===== src/rtl/ldm_stm_sequencer_pkg.sv =====
// Shared definitions for the load/store-multiple sequencer.
//   state_t      : sequencer states (IDLE, XFER, WB, FIN)
//   IR_*         : bit positions of the fields latched from the instruction word
//   WORD_STEP    : byte distance between consecutive transfers
package ldm_stm_sequencer_pkg;

    typedef enum logic [1:0] {
        S_IDLE = 2'd0,
        S_XFER = 2'd1,
        S_WB   = 2'd2,
        S_FIN  = 2'd3
    } state_t;

    localparam int IR_P_BIT    = 24;  // 1 = pre-index (before), 0 = post-index (after)
    localparam int IR_U_BIT    = 23;  // 1 = increment, 0 = decrement
    localparam int IR_W_BIT    = 21;  // base writeback
    localparam int IR_L_BIT    = 20;  // 1 = load (LDM), 0 = store (STM)
    localparam int IR_RN_LSB   = 16;
    localparam int IR_RN_W     = 4;
    localparam int IR_LIST_LSB = 0;
    localparam int WORD_STEP   = 4;

endpackage


===== src/rtl/ldm_stm_sequencer_lowest_set_bit16.sv =====
// Combinational priority encoder: index of the lowest set bit of a 16-bit list.
//   list  : input register list
//   index : position of the lowest set bit (0 when list is empty)
//   valid : list has at least one bit set
module lowest_set_bit16 (
    input  logic [15:0] list,
    output logic [3:0]  index,
    output logic        valid
);

    always_comb begin
        index = '0;
        valid = |list;
        // Scan from the top so the lowest set bit is the last one written.
        for (int i = 15; i >= 0; i--) begin
            if (list[i]) index = 4'(i);
        end
    end

endmodule


===== src/rtl/ldm_stm_sequencer.sv =====
// Load/Store Multiple sequencer. Latches the instruction fields, base and
// byte count on START, then issues one memory transfer per MOC handshake,
// lowest register first at ascending addresses, optionally followed by a
// base writeback and a one-cycle DONE.
//   CLK, RESET            : clock, asynchronous active-high reset
//   START, IR, BASE, OFFSET: request and its operands (sampled in IDLE)
//   MOC                   : memory operation complete for the current transfer
//   MEM_EN/RW/ADDR        : memory request, direction (1 = read), word address
//   REG_SEL, REG_LOAD     : register index and load strobe (LDM only)
//   WB_EN, WB_VALUE       : base writeback strobe and value
//   BUSY, DONE            : not-idle flag, completion pulse
module ldm_stm_sequencer
    import ldm_stm_sequencer_pkg::*;
#(
    parameter int NREG   = 16,
    parameter int ADDR_W = 32
) (
    input  logic              CLK,
    input  logic              RESET,
    input  logic              START,
    input  logic [31:0]       IR,
    input  logic [ADDR_W-1:0] BASE,
    input  logic [ADDR_W-1:0] OFFSET,
    input  logic              MOC,
    output logic              MEM_EN,
    output logic              MEM_RW,
    output logic [ADDR_W-1:0] MEM_ADDR,
    output logic [3:0]        REG_SEL,
    output logic              REG_LOAD,
    output logic              WB_EN,
    output logic [ADDR_W-1:0] WB_VALUE,
    output logic              BUSY,
    output logic              DONE
);

    localparam logic [ADDR_W-1:0] STEP = ADDR_W'(WORD_STEP);

    state_t            state;
    logic [NREG-1:0]   pend;
    logic [ADDR_W-1:0] addr;
    logic [ADDR_W-1:0] wb_val;
    logic              rw, wb, wb_sup;
    logic              mem_en, busy, wb_en, done;

    logic [3:0]        sel;
    logic              sel_vld;
    logic [NREG-1:0]   pend_next;

    logic [NREG-1:0]   ir_list;
    logic              ir_p, ir_u;
    logic [ADDR_W-1:0] lo_addr, start_addr;
    logic              unused_ir;

    assign unused_ir = ^{IR[31:25], IR[22]};

    lowest_set_bit16 u_lsb (
        .list  (pend),
        .index (sel),
        .valid (sel_vld)
    );

    assign pend_next = pend & ~(NREG'(1) << sel);

    assign ir_list = IR[IR_LIST_LSB +: NREG];
    assign ir_p    = IR[IR_P_BIT];
    assign ir_u    = IR[IR_U_BIT];
    assign lo_addr = BASE - OFFSET;

    // Transfers always ascend; decrementing modes start from the low end.
    always_comb begin
        unique case ({ir_p, ir_u})
            2'b01:   start_addr = BASE;            // IA
            2'b11:   start_addr = BASE + STEP;     // IB
            2'b00:   start_addr = lo_addr + STEP;  // DA
            default: start_addr = lo_addr;         // DB
        endcase
    end

    always_ff @(posedge CLK or posedge RESET) begin
        if (RESET) begin
            state  <= S_IDLE;
            pend   <= '0;
            addr   <= '0;
            wb_val <= '0;
            rw     <= 1'b0;
            wb     <= 1'b0;
            wb_sup <= 1'b0;
            mem_en <= 1'b0;
            busy   <= 1'b0;
            wb_en  <= 1'b0;
            done   <= 1'b0;
        end else begin
            wb_en <= 1'b0;
            done  <= 1'b0;
            unique case (state)
                S_IDLE: begin
                    if (START) begin
                        pend   <= ir_list;
                        addr   <= start_addr;
                        wb_val <= ir_u ? BASE + OFFSET : lo_addr;
                        rw     <= IR[IR_L_BIT];
                        wb     <= IR[IR_W_BIT];
                        // A loaded Rn overrides the writeback.
                        wb_sup <= IR[IR_L_BIT] & ir_list[IR[IR_RN_LSB +: IR_RN_W]];
                        busy   <= 1'b1;
                        if (|ir_list) begin
                            state  <= S_XFER;
                            mem_en <= 1'b1;
                        end else begin
                            state <= S_FIN;
                            done  <= 1'b1;
                        end
                    end
                end
                S_XFER: begin
                    if (MOC && sel_vld) begin
                        pend <= pend_next;
                        addr <= addr + STEP;
                        if (pend_next == '0) begin
                            mem_en <= 1'b0;
                            if (wb) begin
                                state <= S_WB;
                                wb_en <= ~wb_sup;
                            end else begin
                                state <= S_FIN;
                                done  <= 1'b1;
                            end
                        end
                    end
                end
                S_WB: begin
                    state <= S_FIN;
                    done  <= 1'b1;
                end
                default: begin
                    state <= S_IDLE;
                    busy  <= 1'b0;
                end
            endcase
        end
    end

    assign MEM_EN   = mem_en;
    assign MEM_RW   = rw;
    assign MEM_ADDR = addr;
    assign REG_SEL  = sel;
    // Strobe coincides with the handshake so REG_SEL still names the target.
    assign REG_LOAD = (state == S_XFER) && MOC && rw;
    assign WB_EN    = wb_en;
    assign WB_VALUE = wb_val;
    assign BUSY     = busy;
    assign DONE     = done;

endmodule


===== config.mk =====
export PLATFORM = asap7
export DESIGN_NAME = ldm_stm_sequencer
export DESIGN_NICKNAME = d
export VERILOG_FILES = /design/src/rtl/ldm_stm_sequencer_pkg.sv /design/src/rtl/ldm_stm_sequencer_lowest_set_bit16.sv /design/src/rtl/ldm_stm_sequencer.sv
export SDC_FILE = /design/constraint.sdc
export NUM_CORES = 1
export LEC_CHECK = 0
export BUFFER_PORTS_ARGS = -buffer_cell BUFx2_ASAP7_75t_R
export CORE_ASPECT_RATIO = 1.5
export CORE_MARGIN = 1.5
export CORE_UTILIZATION = 50
export CORNER = BC
export DETAILED_ROUTE_END_ITERATION = 10
export GPL_ROUTABILITY_DRIVEN = 0
export PLACE_DENSITY = 0.74
export SYNTH_ARGS = -nofsm -noshare
export SYNTH_HDL_FRONTEND = slang
export SYNTH_SLANG_ARGS = --single-unit

===== constraint.sdc =====
# times in ps, capacitances in fF
create_clock -name CLK -period 980 [get_ports CLK]
set_input_delay 196 -clock CLK [delete_from_list [all_inputs] [get_ports CLK]]
set_output_delay 196 -clock CLK [all_outputs]
set_load 1 [all_outputs]

Yosys cells after proc, flatten, opt, wreduce, memory -nomap -nowiden
Index checks and enable logic that the tools add are counted.
{"block": "word_totals", "input_bits": 100, "reg_bits": 89, "word_cells": 95}
{"block": "classes", "order_cmp": 1, "shifts": 1, "eq_ne": 8, "add_sub_neg": 5, "reduce_logical": 15, "n_mux": 49, "bitwise": 5}
{"op": "32-bit by 3-bit adder with 32-bit output, second input constant", "count": 3}
{"op": "32-bit two-way mux", "count": 3}
{"op": "32-bit one-hot mux with 3 select lines", "count": 1}
{"op": "4-bit two-way mux", "count": 16}
{"op": "32-bit one-hot mux with 2 select lines", "count": 1}
{"op": "32-bit adder", "count": 1}
{"op": "16-bit two-way mux", "count": 2}
{"op": "16-bit one-hot mux with 2 select lines", "count": 1}
{"op": "16-bit OR reduction", "count": 2}
{"op": "32-bit subtractor", "count": 1}
{"op": "16-bit AND", "count": 1}
{"op": "16-bit zero test", "count": 1}
{"op": "1-bit two-way mux", "count": 16}
{"op": "16-bit inverter", "count": 1}
{"op": "1-bit by 4-bit << shifter with 16-bit output, first input constant", "count": 1}
{"op": "2-bit two-way mux", "count": 4}
{"op": "2-bit inequality test, second input constant", "count": 4}
{"op": "2-bit one-hot mux with 3 select lines", "count": 1}
{"op": "3-bit AND reduction", "count": 2}
{"op": "4-bit by 5-bit < comparator with 1-bit output, second input constant", "count": 1}
{"op": "5-bit AND reduction", "count": 1}
{"op": "1-bit binary-select mux with 4-bit select", "count": 1}
{"op": "2-bit by 1-bit == test with 1-bit output, second input constant", "count": 2}
{"op": "2-bit == test, second input constant", "count": 2}
{"op": "9 further kinds", "count": 15}

Logic depth before layout (Yosys ltp)
Gate-level depths: netlist of run 1.
{"block": "logic_depth", "depth_word": 23, "ltp_mapped": 17, "mapped_depth_nobuf": 17}

Hierarchy
A second synthesis of run 1 with hierarchy kept.
{"block": "hier_totals", "cells_unflattened": 1638, "area_unflattened_um2": 190.940}
{"mod": "ldm_stm_sequencer", "seq_area_each_um2": 33.738, "instances": 1, "cells_per_inst": 1602, "area_each_um2": 187.863}
{"mod": "lowest_set_bit16", "seq_area_each_um2": 0.000, "instances": 1, "cells_per_inst": 36, "area_each_um2": 3.076}

Least setup slack after synthesis of run 1
OpenSTA, ideal clock, no wires.
{"block": "synth_path", "path_kind": "input to register", "startpoint": "input BASE[2]", "endpoint": "register addr[25] (netlist: MEM_ADDR[25])", "path_buffers": 4, "arrival_time_ps": 579.6, "slack_ps": 394.5, "setup_ps": 5.9, "cell_stages": 17, "required_ps": 974.1, "cell_sequence": "BUFx2 > INVx1 > AND2x2 > AO221x1 > BUFx2 > OA211x2 > BUFx2 > OR4x1 > AOI21x1 > OA211x2 > AND4x1 > BUFx2 > AND5x1 > AND3x1 > XNOR2x2 > AO221x1 > OA211x2"}
{"block": "synth_via", "elab_chain_len": 5, "elab_cells_between_ends": 6}
{"item": "start: declaration", "line": "ldm_stm_sequencer.sv:22", "text": "input logic [ADDR_W-1:0] BASE,"}
{"item": "32-bit subtractor", "line": "ldm_stm_sequencer.sv:67", "text": "assign lo_addr = BASE - OFFSET;"}
{"item": "32-bit by 3-bit adder with 32-bit output", "line": "ldm_stm_sequencer.sv:74", "text": "2'b00: start_addr = lo_addr + STEP;"}
{"item": "32-bit one-hot mux with 3 select lines *", "line": "ldm_stm_sequencer.sv:71", "text": "unique case ({ir_p, ir_u})"}
{"item": "32-bit two-way mux *", "line": "ldm_stm_sequencer.sv:97", "text": "if (START) begin"}
{"item": "32-bit one-hot mux with 2 select lines *", "line": "ldm_stm_sequencer.sv:95", "text": "unique case (state)"}
{"item": "end signal: assignment", "line": "ldm_stm_sequencer.sv:99", "text": "addr <= start_addr;"}
{"item": "end signal: assignment", "line": "ldm_stm_sequencer.sv:118", "text": "addr <= addr + STEP;"}
{"item": "end: declaration", "line": "ldm_stm_sequencer.sv:40", "text": "logic [ADDR_W-1:0] addr;"}
Mark *: on every way between the ends. The rest lies on a longest branch, timed or not. The select of a mux whose other input is x is not followed.
A chain may end at the register's enable or synchronous reset.

Final worst setup path of run 1
{"block": "layout_path", "startpoint": "input IR[23]", "endpoint": "register addr[31] (netlist: MEM_ADDR[31])"}
{"block": "layout_via", "elab_chain_len": 4, "elab_cells_between_ends": 6}
{"item": "start: declaration", "line": "ldm_stm_sequencer.sv:21", "text": "input logic [31:0] IR,"}
{"item": "2-bit == test, or another cell as far along", "line": "ldm_stm_sequencer.sv:71"}
{"item": "32-bit one-hot mux with 3 select lines *", "line": "ldm_stm_sequencer.sv:71"}
{"item": "32-bit two-way mux *", "line": "ldm_stm_sequencer.sv:97"}
{"item": "32-bit one-hot mux with 2 select lines *", "line": "ldm_stm_sequencer.sv:95"}
Marked as above.

==> results of run 1 <==
==> cell families after synthesis <==
family,share of synthesized area [%]
flops,18.2
xor+xnor,9.94
buf+inv,8.10
compound gates,34.6
other cells,0.0236
simple gates,25.8
fa+ha+maj,3.30
==> worst min path at each step <==
stage | endpoint | from
floorplan | BUSY | BUSY
global placement | BUSY | BUSY
detailed placement | BUSY | BUSY
CTS | BUSY | BUSY
global route | BUSY | BUSY
finish | BUSY | BUSY
==> cells in the final DEF (no fill, tap or decap), drive strengths merged, types with 10 or more instances in the layout <==
master / Yosys / final
AO31: 15 / 15
AOI21: 45 / 45
AO221: 38 / 38
OR3: 58 / 58
NOR2: 61 / 61
NAND3: 12 / 12
AOI211: 12 / 12
AO21: 197 / 197
AND4: 32 / 32
OR4: 23 / 23
NAND2: 80 / 80
TIEHI: 1 / 89
AO22: 10 / 10
AO32: 15 / 15
BUF: 97 / 182
MAJ: 42 / 42
AND3: 75 / 75
OAI21: 35 / 35
OR2: 53 / 53
AOI22: 14 / 14
XOR2: 32 / 32
OA21: 92 / 92
OA211: 58 / 58
DFFASRHQN: 89 / 89
AND2: 98 / 98
XNOR2: 83 / 83
INV: 182 / 186
AO211: 12 / 12
==> flip-flops by register name (all words and copies together), names as in the netlist <==
| name | flops |
|---|---|
| MEM_ADDR | 32 |
| WB_VALUE | 32 |
| pend | 16 |
| state | 2 |
| BUSY | 1 |
| DONE | 1 |
| MEM_EN | 1 |
| MEM_RW | 1 |
| WB_EN | 1 |
| wb | 1 |
| wb_sup | 1 |
==> per-layer routing <==
metal	GRT usage (%)	part of all wire, %	up-vias
M1	-	-	5921
M2	24.5	32	8782
M3	27.2	54	1010
M4	3.42	11	137
M5	2.81	3.3	0
M6	0	0	0
M7	0	0	-
==> layout make-up <==
type	instances	share of cell area, %
Clock buffer	9	0.776
Timing Repair Buffer	173	6.27
Sequential cell	89	16.6
Multi-Input combinational cell	1228	67.3
Clock inverter	7	0.675
Tap cell	172	2.47
Tie cell	89	1.92
Inverter	182	3.93
==> cells in the mapped netlist, types with 8 or more instances <==
master         n
OA211x2       58
AO22x1         9
XOR2x2        32
AO211x2       12
DFFASRHQNx1   89
AND4x1        32
MAJx2         42
OAI21x1       35
NAND3x1       12
AOI211x1      12
OR4x1         21
OR3x4          9
NOR2x1        61
AND2x2        97
AO21x1       197
AOI22x1       14
AOI21x1       45
OA21x2        92
AO221x1       38
BUFx2         97
AND5x1         8
INVx1        182
XNOR2x2       83
OR2x2         49
OR3x1         44
AND3x1        75
AO31x2        15
NAND2x1       80
AO32x1        15
==> through the flow <==
| step | instance area (um^2) | cells |
|---|---|---|
| 5_1_grt | 203 | 1949 |
| 6_report | 203 | 1949 |
| 4_1_cts | 203 | 1949 |
| 3_5_place_dp | 200 | 1933 |
| 3_3_place_gp | 200 | 1933 |
| 2_1_floorplan | 189 | 1685 |
==> power groups by stage <==
| stage | registers [mW] | clock network, mW | logic [mW] |
|---|---|---|---|
| global placement | 0.164 | 0 | 0.401 |
| global route | 0.163 | 0.115 | 0.423 |
| detailed placement | 0.164 | 0 | 0.404 |
| floorplan | 0.159 | 0 | 0.342 |
| CTS | 0.161 | 0.110 | 0.405 |
| finish | 0.162 | 0.109 | 0.408 |
==> critical path, cell delays in order <==
cell      delay, ps
BUFx2            33
OR2x2            69
OR2x2            34
AOI211x1         11
AO21x1           17
OA21x2           19
OA221x2          20
OA211x2          25
AND4x1           51
AND5x1           44
AND5x1           39
AO21x1           17
OA211x2          20
AO22x2           17
==> summary.md, run 1 <==
| Metric | Value |
|---|---|
| Final core utilization | 55.6% |
| Final worst-path cycle share | 61.9% |
| Vias/cell | ~8 |
| Yosys top cell by area | DFFASRHQNx1 |
| Setup CP Type | primary input to flip-flop |
| Ys flop type | DFFASRHQNx1 |
| Largest cells by area after synthesis | DFFASRHQNx1 18%, AO21x1 9.3%, XNOR2x2 7.2% |
| Startpoint Class | primary input |
| Clock group share of total power | around 16% |
| Count of cell types in the netlist | between 40 and 50 |
| First-pass GRT wire length | 7.65 mm |
| Die area | 498 um^2 |
| CORE AREA | 365 um^2 |
| Top-area cell type share of the netlist area | 18.2% |
| FF+latch count, synth | 89 |
| Worst Tran Pin Value | 234 ps |
| Routed Antenna Nets | 0 |
| CTS tree | done |
| Vias in the first global route | 14200 |
| Arrival time worst endpoint | 638 ps |
| Port Buf Inserts | 165 |
| Worst vdd ir | around 2.3 mV |
| CP required | between 1000 and 1500 ps |
| Worst-path clk slew | 16 ps |
| Worst-Skew Late Latency | 45 ps |
| # hold bufs at CTS | 0 |
| Mapped cell area | 186 um^2 |
| Reg2reg end | MEM_ADDR[31] |
| Final max-slew violation count | 0 |
| Reg2reg start | MEM_ADDR[5] |
| Gate power share | between 60 and 70% |
| Post-CTS setup buffers | 0 |
| DRT iter0 DRCs | 376 |
| Routed WL | 5.07 mm |
| DR DRC count | 0 |
| FFs w/ async S/R, synth | 100% |
| Sequential cell area | 33.7 um^2 |
| Wire length per cell | 2.60 um |
| WL M4 | 551 um |
| Critical path fanouts, max | 36 |
| R2R setup slack | approximately 490 ps |
| Slew HR | 26.8% |
| Final worst path period need | just over 600 ps |
| I/O Pins | 174 |
| Die Height | 26.6 um |
| Initial cell density of the core | 50.8% |
| Setup ws final | between 300 and 400 ps |
| PostCTS Resize Cnt | 0 |
| Worst Skew | between 3 and 4 ps |
| Fmax | between 1500 and 2000 MHz |
| Pre-CTS setup slack | 336 ps |
| Power Dens Cells | between 3000 and 4000 nW/um^2 |
| Status | finished, final reports clean |
| Critical path startpoint | IR[23] |
| Via Count | about 16000 |
| Hold WC Path Type | flip-flop to flip-flop |
| Hold Vio Cnt, Final | 0 |
| M3 wire len | 2.72 mm |
| Largest net degree at the start of global routing | 65 |
| Hold slack | 39.0 ps |
| MaxCap Viol Count | 0 |
| Leak pwr | around 130 nW |
| Seq/Total Area, Yosys | 18.2% |
| Net count, final | ~1900 |
| Die X | 18.7 um |
| RSZ-0062 raised after global routing | no |
| Share of cells above drive strength 1 | 39.6% |
| Syn Area/Cell | 0.116 um^2 |
| Grt ovf | 0 |
| R2R cell count | 13 |
| H-tree depth | 3 |
| # rows | 86 |
| Estimated wirelength of the detail-placed design | 4.00 mm |
| Switching share of power | a little under half |
| Multi-input gate area | 137 um^2 |
| Seq pwr share | a little under a quarter |
| Setup crit end kind | flip-flop |
| GRT Total Usage | roughly 12% |
| Synth-to-layout area growth | 9.42% |
| Setup TNS | 0 ps |
| Num CTS Buffers | 9 |
| M2 wire length | between 1.5 and 2 mm |
| Ant diodes | 0 |
| Sinks on Clock Net | 89 |
| DRT Pass-1 Iters | 4 |
| Worst-case clock buffer depth | 2 |
| Crit path to | MEM_ADDR[31] |
| PnR Total Power | 678 uW |
| Fillers | 1985 |
| Post-synthesis instance total | 1597 |
| Warnings from Yosys | 1 |
| Setup violations, final | 0 |
| Pint | 373 uW |
| Hold depth | 1 |
| Sw Pwr | 305 uW |
| Clock root buffer master | BUFx8 |
No activity file was read; power rests on OpenSTA's default activity.
==> inputs of run 2 (changes only) <==
--- a/config.mk
+++ b/config.mk
@@ -12,7 +12,7 @@
 export CORNER = BC
 export DETAILED_ROUTE_END_ITERATION = 10
 export GPL_ROUTABILITY_DRIVEN = 0
-export PLACE_DENSITY = 0.74
+export PLACE_DENSITY = 0.76
 export SYNTH_ARGS = -nofsm -noshare
 export SYNTH_HDL_FRONTEND = slang
 export SYNTH_SLANG_ARGS = --single-unit
==> constraint.sdc (replaced) <==
# times in ps, capacitances in fF
create_clock -name CLK -period 535 [get_ports CLK]
set_input_delay 107 -clock CLK [delete_from_list [all_inputs] [get_ports CLK]]
set_output_delay 107 -clock CLK [all_outputs]
set_load 1 [all_outputs]
==> run 2 against run 1 <==
Against the previous run:
- power increased by 84%
- wire length decreased by 3.9%
- clock skew decreased by 0.10 ps
- cell count increased by 0.62%
- sequential power increased by 83%
- clock-buffer cell count increased by 2
- core utilization increased by 0.21 points
- final area increased by 0.38%
- critical path type is now flip-flop to flip-flop
- largest cell class unchanged
==> summary.md, run 2 (synthesis results as in run 1) <==
| Metric | Value |
|---|---|
| Reg2reg end | MEM_ADDR[31] |
| Reg2reg start | MEM_ADDR[5] |
| Routed WL | 4.87 mm (-3.9%) |
| Critical path fanouts, max | 6 (-83%) |
| Seq pwr share | 23.7% (about the same) |
| Hold Vio Cnt, Final | 0 (unchanged) |
| Setup violations, final | 0 (unchanged) |
| Setup TNS | 0 ps (unchanged) |
| Hold WC Path Type | flip-flop to flip-flop |
| Sequential cell area | 33.7 um^2 (unchanged) |
| Final worst path period need | 482 ps |
| Num CTS Buffers | 9 (unchanged) |
| Worst-Skew Late Latency | 45 ps (about the same) |
| Leak pwr | 131 nW (+0.91%) |
| Vias/cell | 8.07 (-0.79%) |
| Worst-case clock buffer depth | 2 (unchanged) |
| Ant diodes | 0 (unchanged) |
| Worst vdd ir | 4.04 mV (+79%) |
| Sinks on Clock Net | 89 (unchanged) |
| Most frequent cells in the layout | 197 x AO21x1, 181 x INVx1, 166 x BUFx2 |
| Power Dens Cells | 6130 nW/um^2 (+83%) |
| Clock group share of total power | 16.1% (about the same) |
| Gate power share | 60.2% (about the same) |
| Clock root buffer master | BUFx8 |
| Worst Skew | 3.00 ps (-0.104 ps) |
| R2R cell count | 13 (unchanged) |
| Grt ovf | 0 (unchanged) |
| DR DRC count | 0 (unchanged) |
| Post-CTS setup buffers | 0 (unchanged) |
| Vias in the first global route | 14200 (-0.38%) |
| Worst path bufs/invs | 0 (-1) |
| Wire length per cell | 2.48 um (-4.5%) |
| Initial cell density of the core | 50.8% (unchanged) |
| Synth-to-layout area growth | 9.84% |
| Sw Pwr | 551 uW (+81%) |
| H-tree depth | 3 (unchanged) |
| Layout Cells excl Fill | 1961 (+0.62%) |
| Port Buf Inserts | 165 (unchanged) |
| Multi-input gate area | 137 um^2 (unchanged) |
| Slew HR | 26.5% (-0.27 points) |
| Pint | 697 uW (+87%) |
| Top delay family on crit path | simple AND/OR/NAND/NOR gates |
| Die X | 18.7 um (unchanged) |
| Worst Tran Pin Value | 235 ps (+0.874 ps) |
| Setup crit end kind | flip-flop |
| Sequence of cells on the critical path | OR5x1 > OR5x2 > OR3x2 > OR3x2 > OR4x2 > OR4x2 > OR2x6 > OR3x2 > OR3x2 > OR3x2 > OR3x1 > NAND2x1 > AO22x2 |
| CP dominant cell by count | OR3x2 |
| # hold bufs at CTS | 0 (unchanged) |
| Status | finished, final reports clean |
| Fmax | 2080 MHz |
| Setup CP Type | flip-flop to flip-flop |
| RSZ-0062 raised after global routing | no |
| Largest net degree at the start of global routing | 65 (unchanged) |
| R2R setup slack | 53 ps (-440 ps) |
| Switching share of power | 44.2% (-0.83 points) |
| CTS tree | done |
| Die area | 498 um^2 (unchanged) |
| Arrival time worst endpoint | 512 ps (-125 ps) |
| Estimated wirelength of the detail-placed design | 3.90 mm (-2.6%) |
| Share of cells above drive strength 1 | 40.0% (+0.41 points) |
| GRT Total Usage | 11.4% (-0.62 points) |
| Final max-slew violation count | 0 (unchanged) |
| Final worst-path cycle share | around 90% |
| CP max stage delay | 52 ps (-17 ps) |
| CP required | 566 ps (-444 ps) |
| Hold Path Sink | BUSY |
| Via Count | 15800 (-0.18%) |
| Critical path startpoint | MEM_ADDR[5] |
| Hold Crit Start | BUSY |
| I/O Pins | 174 (unchanged) |
| First-pass GRT wire length | 7.40 mm (-3.2%) |
| Die Height | 26.6 um (unchanged) |
| Startpoint Class | flip-flop |
| MaxCap Viol Count | 0 (unchanged) |
| Fillers | 2065 (+4.0%) |
| Routed Antenna Nets | 0 (unchanged) |
| Net count, final | 1887 (+0.64%) |
| Post-DP Area | 201 um^2 (+0.58%) |
| DRT iter0 DRCs | 414 (+10%) |
| Slowest stage cell, crit path | DFFASRHQNx1 |
| CORE AREA | 365 um^2 (unchanged) |
| Hold depth | 1 (unchanged) |
| Worst-path clk slew | 14 ps (about the same) |
| # rows | 86 (unchanged) |
| Placed cell count | 1945 (+0.62%) |
| DRT Pass-1 Iters | 4 (unchanged) |
| Most common cell after layout, fill and taps aside | AO21x1 |
| PostCTS Resize Cnt | 0 (unchanged) |
| Final Cell Area | 204 um^2 (+0.38%) |
run 2: cell count changes in the layout (fill, tap and decap cells not counted), sizes merged:
cell     previous run  this run
BUF               182       196
CKINVDC             3         1
run 2: worst max path at each step:
stage / slack [ps] / to / depth (start not counted)
2_1_floorplan: 39 / MEM_ADDR[25] / 17
3_3_place_gp: 29 / MEM_ADDR[31] / 17
3_5_place_dp: 26 / MEM_ADDR[31] / 17
4_1_cts: 57 / MEM_ADDR[31] / 13
5_1_grt: 46 / MEM_ADDR[31] / 13
6_report: 53 / MEM_ADDR[31] / 13
run 2: layout make-up:
| type | instances | area share (%) |
|---|---|---|
| well taps | 172 | 2.46 |
| clock buffers | 11 | 0.923 |
| tie cells | 89 | 1.91 |
| inverters | 182 | 3.91 |
| clock inverters | 5 | 0.329 |
| multi-input cells | 1228 | 67.1 |
| flip-flops and latches | 89 | 16.6 |
| repair buffers | 185 | 6.82 |
run 2: power groups by stage:
stage / registers (mW) / clock network, mW / logic (mW)
5_1_grt: 0.299 / 0.210 / 0.778
3_5_place_dp: 0.300 / 0 / 0.744
4_1_cts: 0.296 / 0.202 / 0.745
6_report: 0.296 / 0.201 / 0.751
2_1_floorplan: 0.291 / 0 / 0.627
3_3_place_gp: 0.299 / 0 / 0.738
run 2: metrics by stage:
| stage | power, mW | setup slack [ps] | hold WS (ps) | utilization [%] |
|---|---|---|---|---|
| floorplan | 0.918 | 38.5 | 37.2 | - |
| global placement | 1.04 | 29.3 | 38.4 | 55.1 |
| detailed placement | 1.04 | 26.0 | 38.9 | 55.1 |
| CTS | 1.24 | 57.0 | 39.1 | 55.8 |
| global route | 1.29 | 46.0 | 40.9 | 55.8 |
| finish | 1.25 | 53.5 | 39.0 | 55.8 |
run 2: routing by layer:
layer / vias to the layer above / track usage, % / wire length [um]
M1: 5945 / - / -
M2: 8648 / 25.1 / 1630
M3: 1078 / 24.6 / 2500
M4: 148 / 2.30 / 547
M5: 2 / 3.16 / 175
M6: 0 / 0 / 12
M7: - / 0 / 0
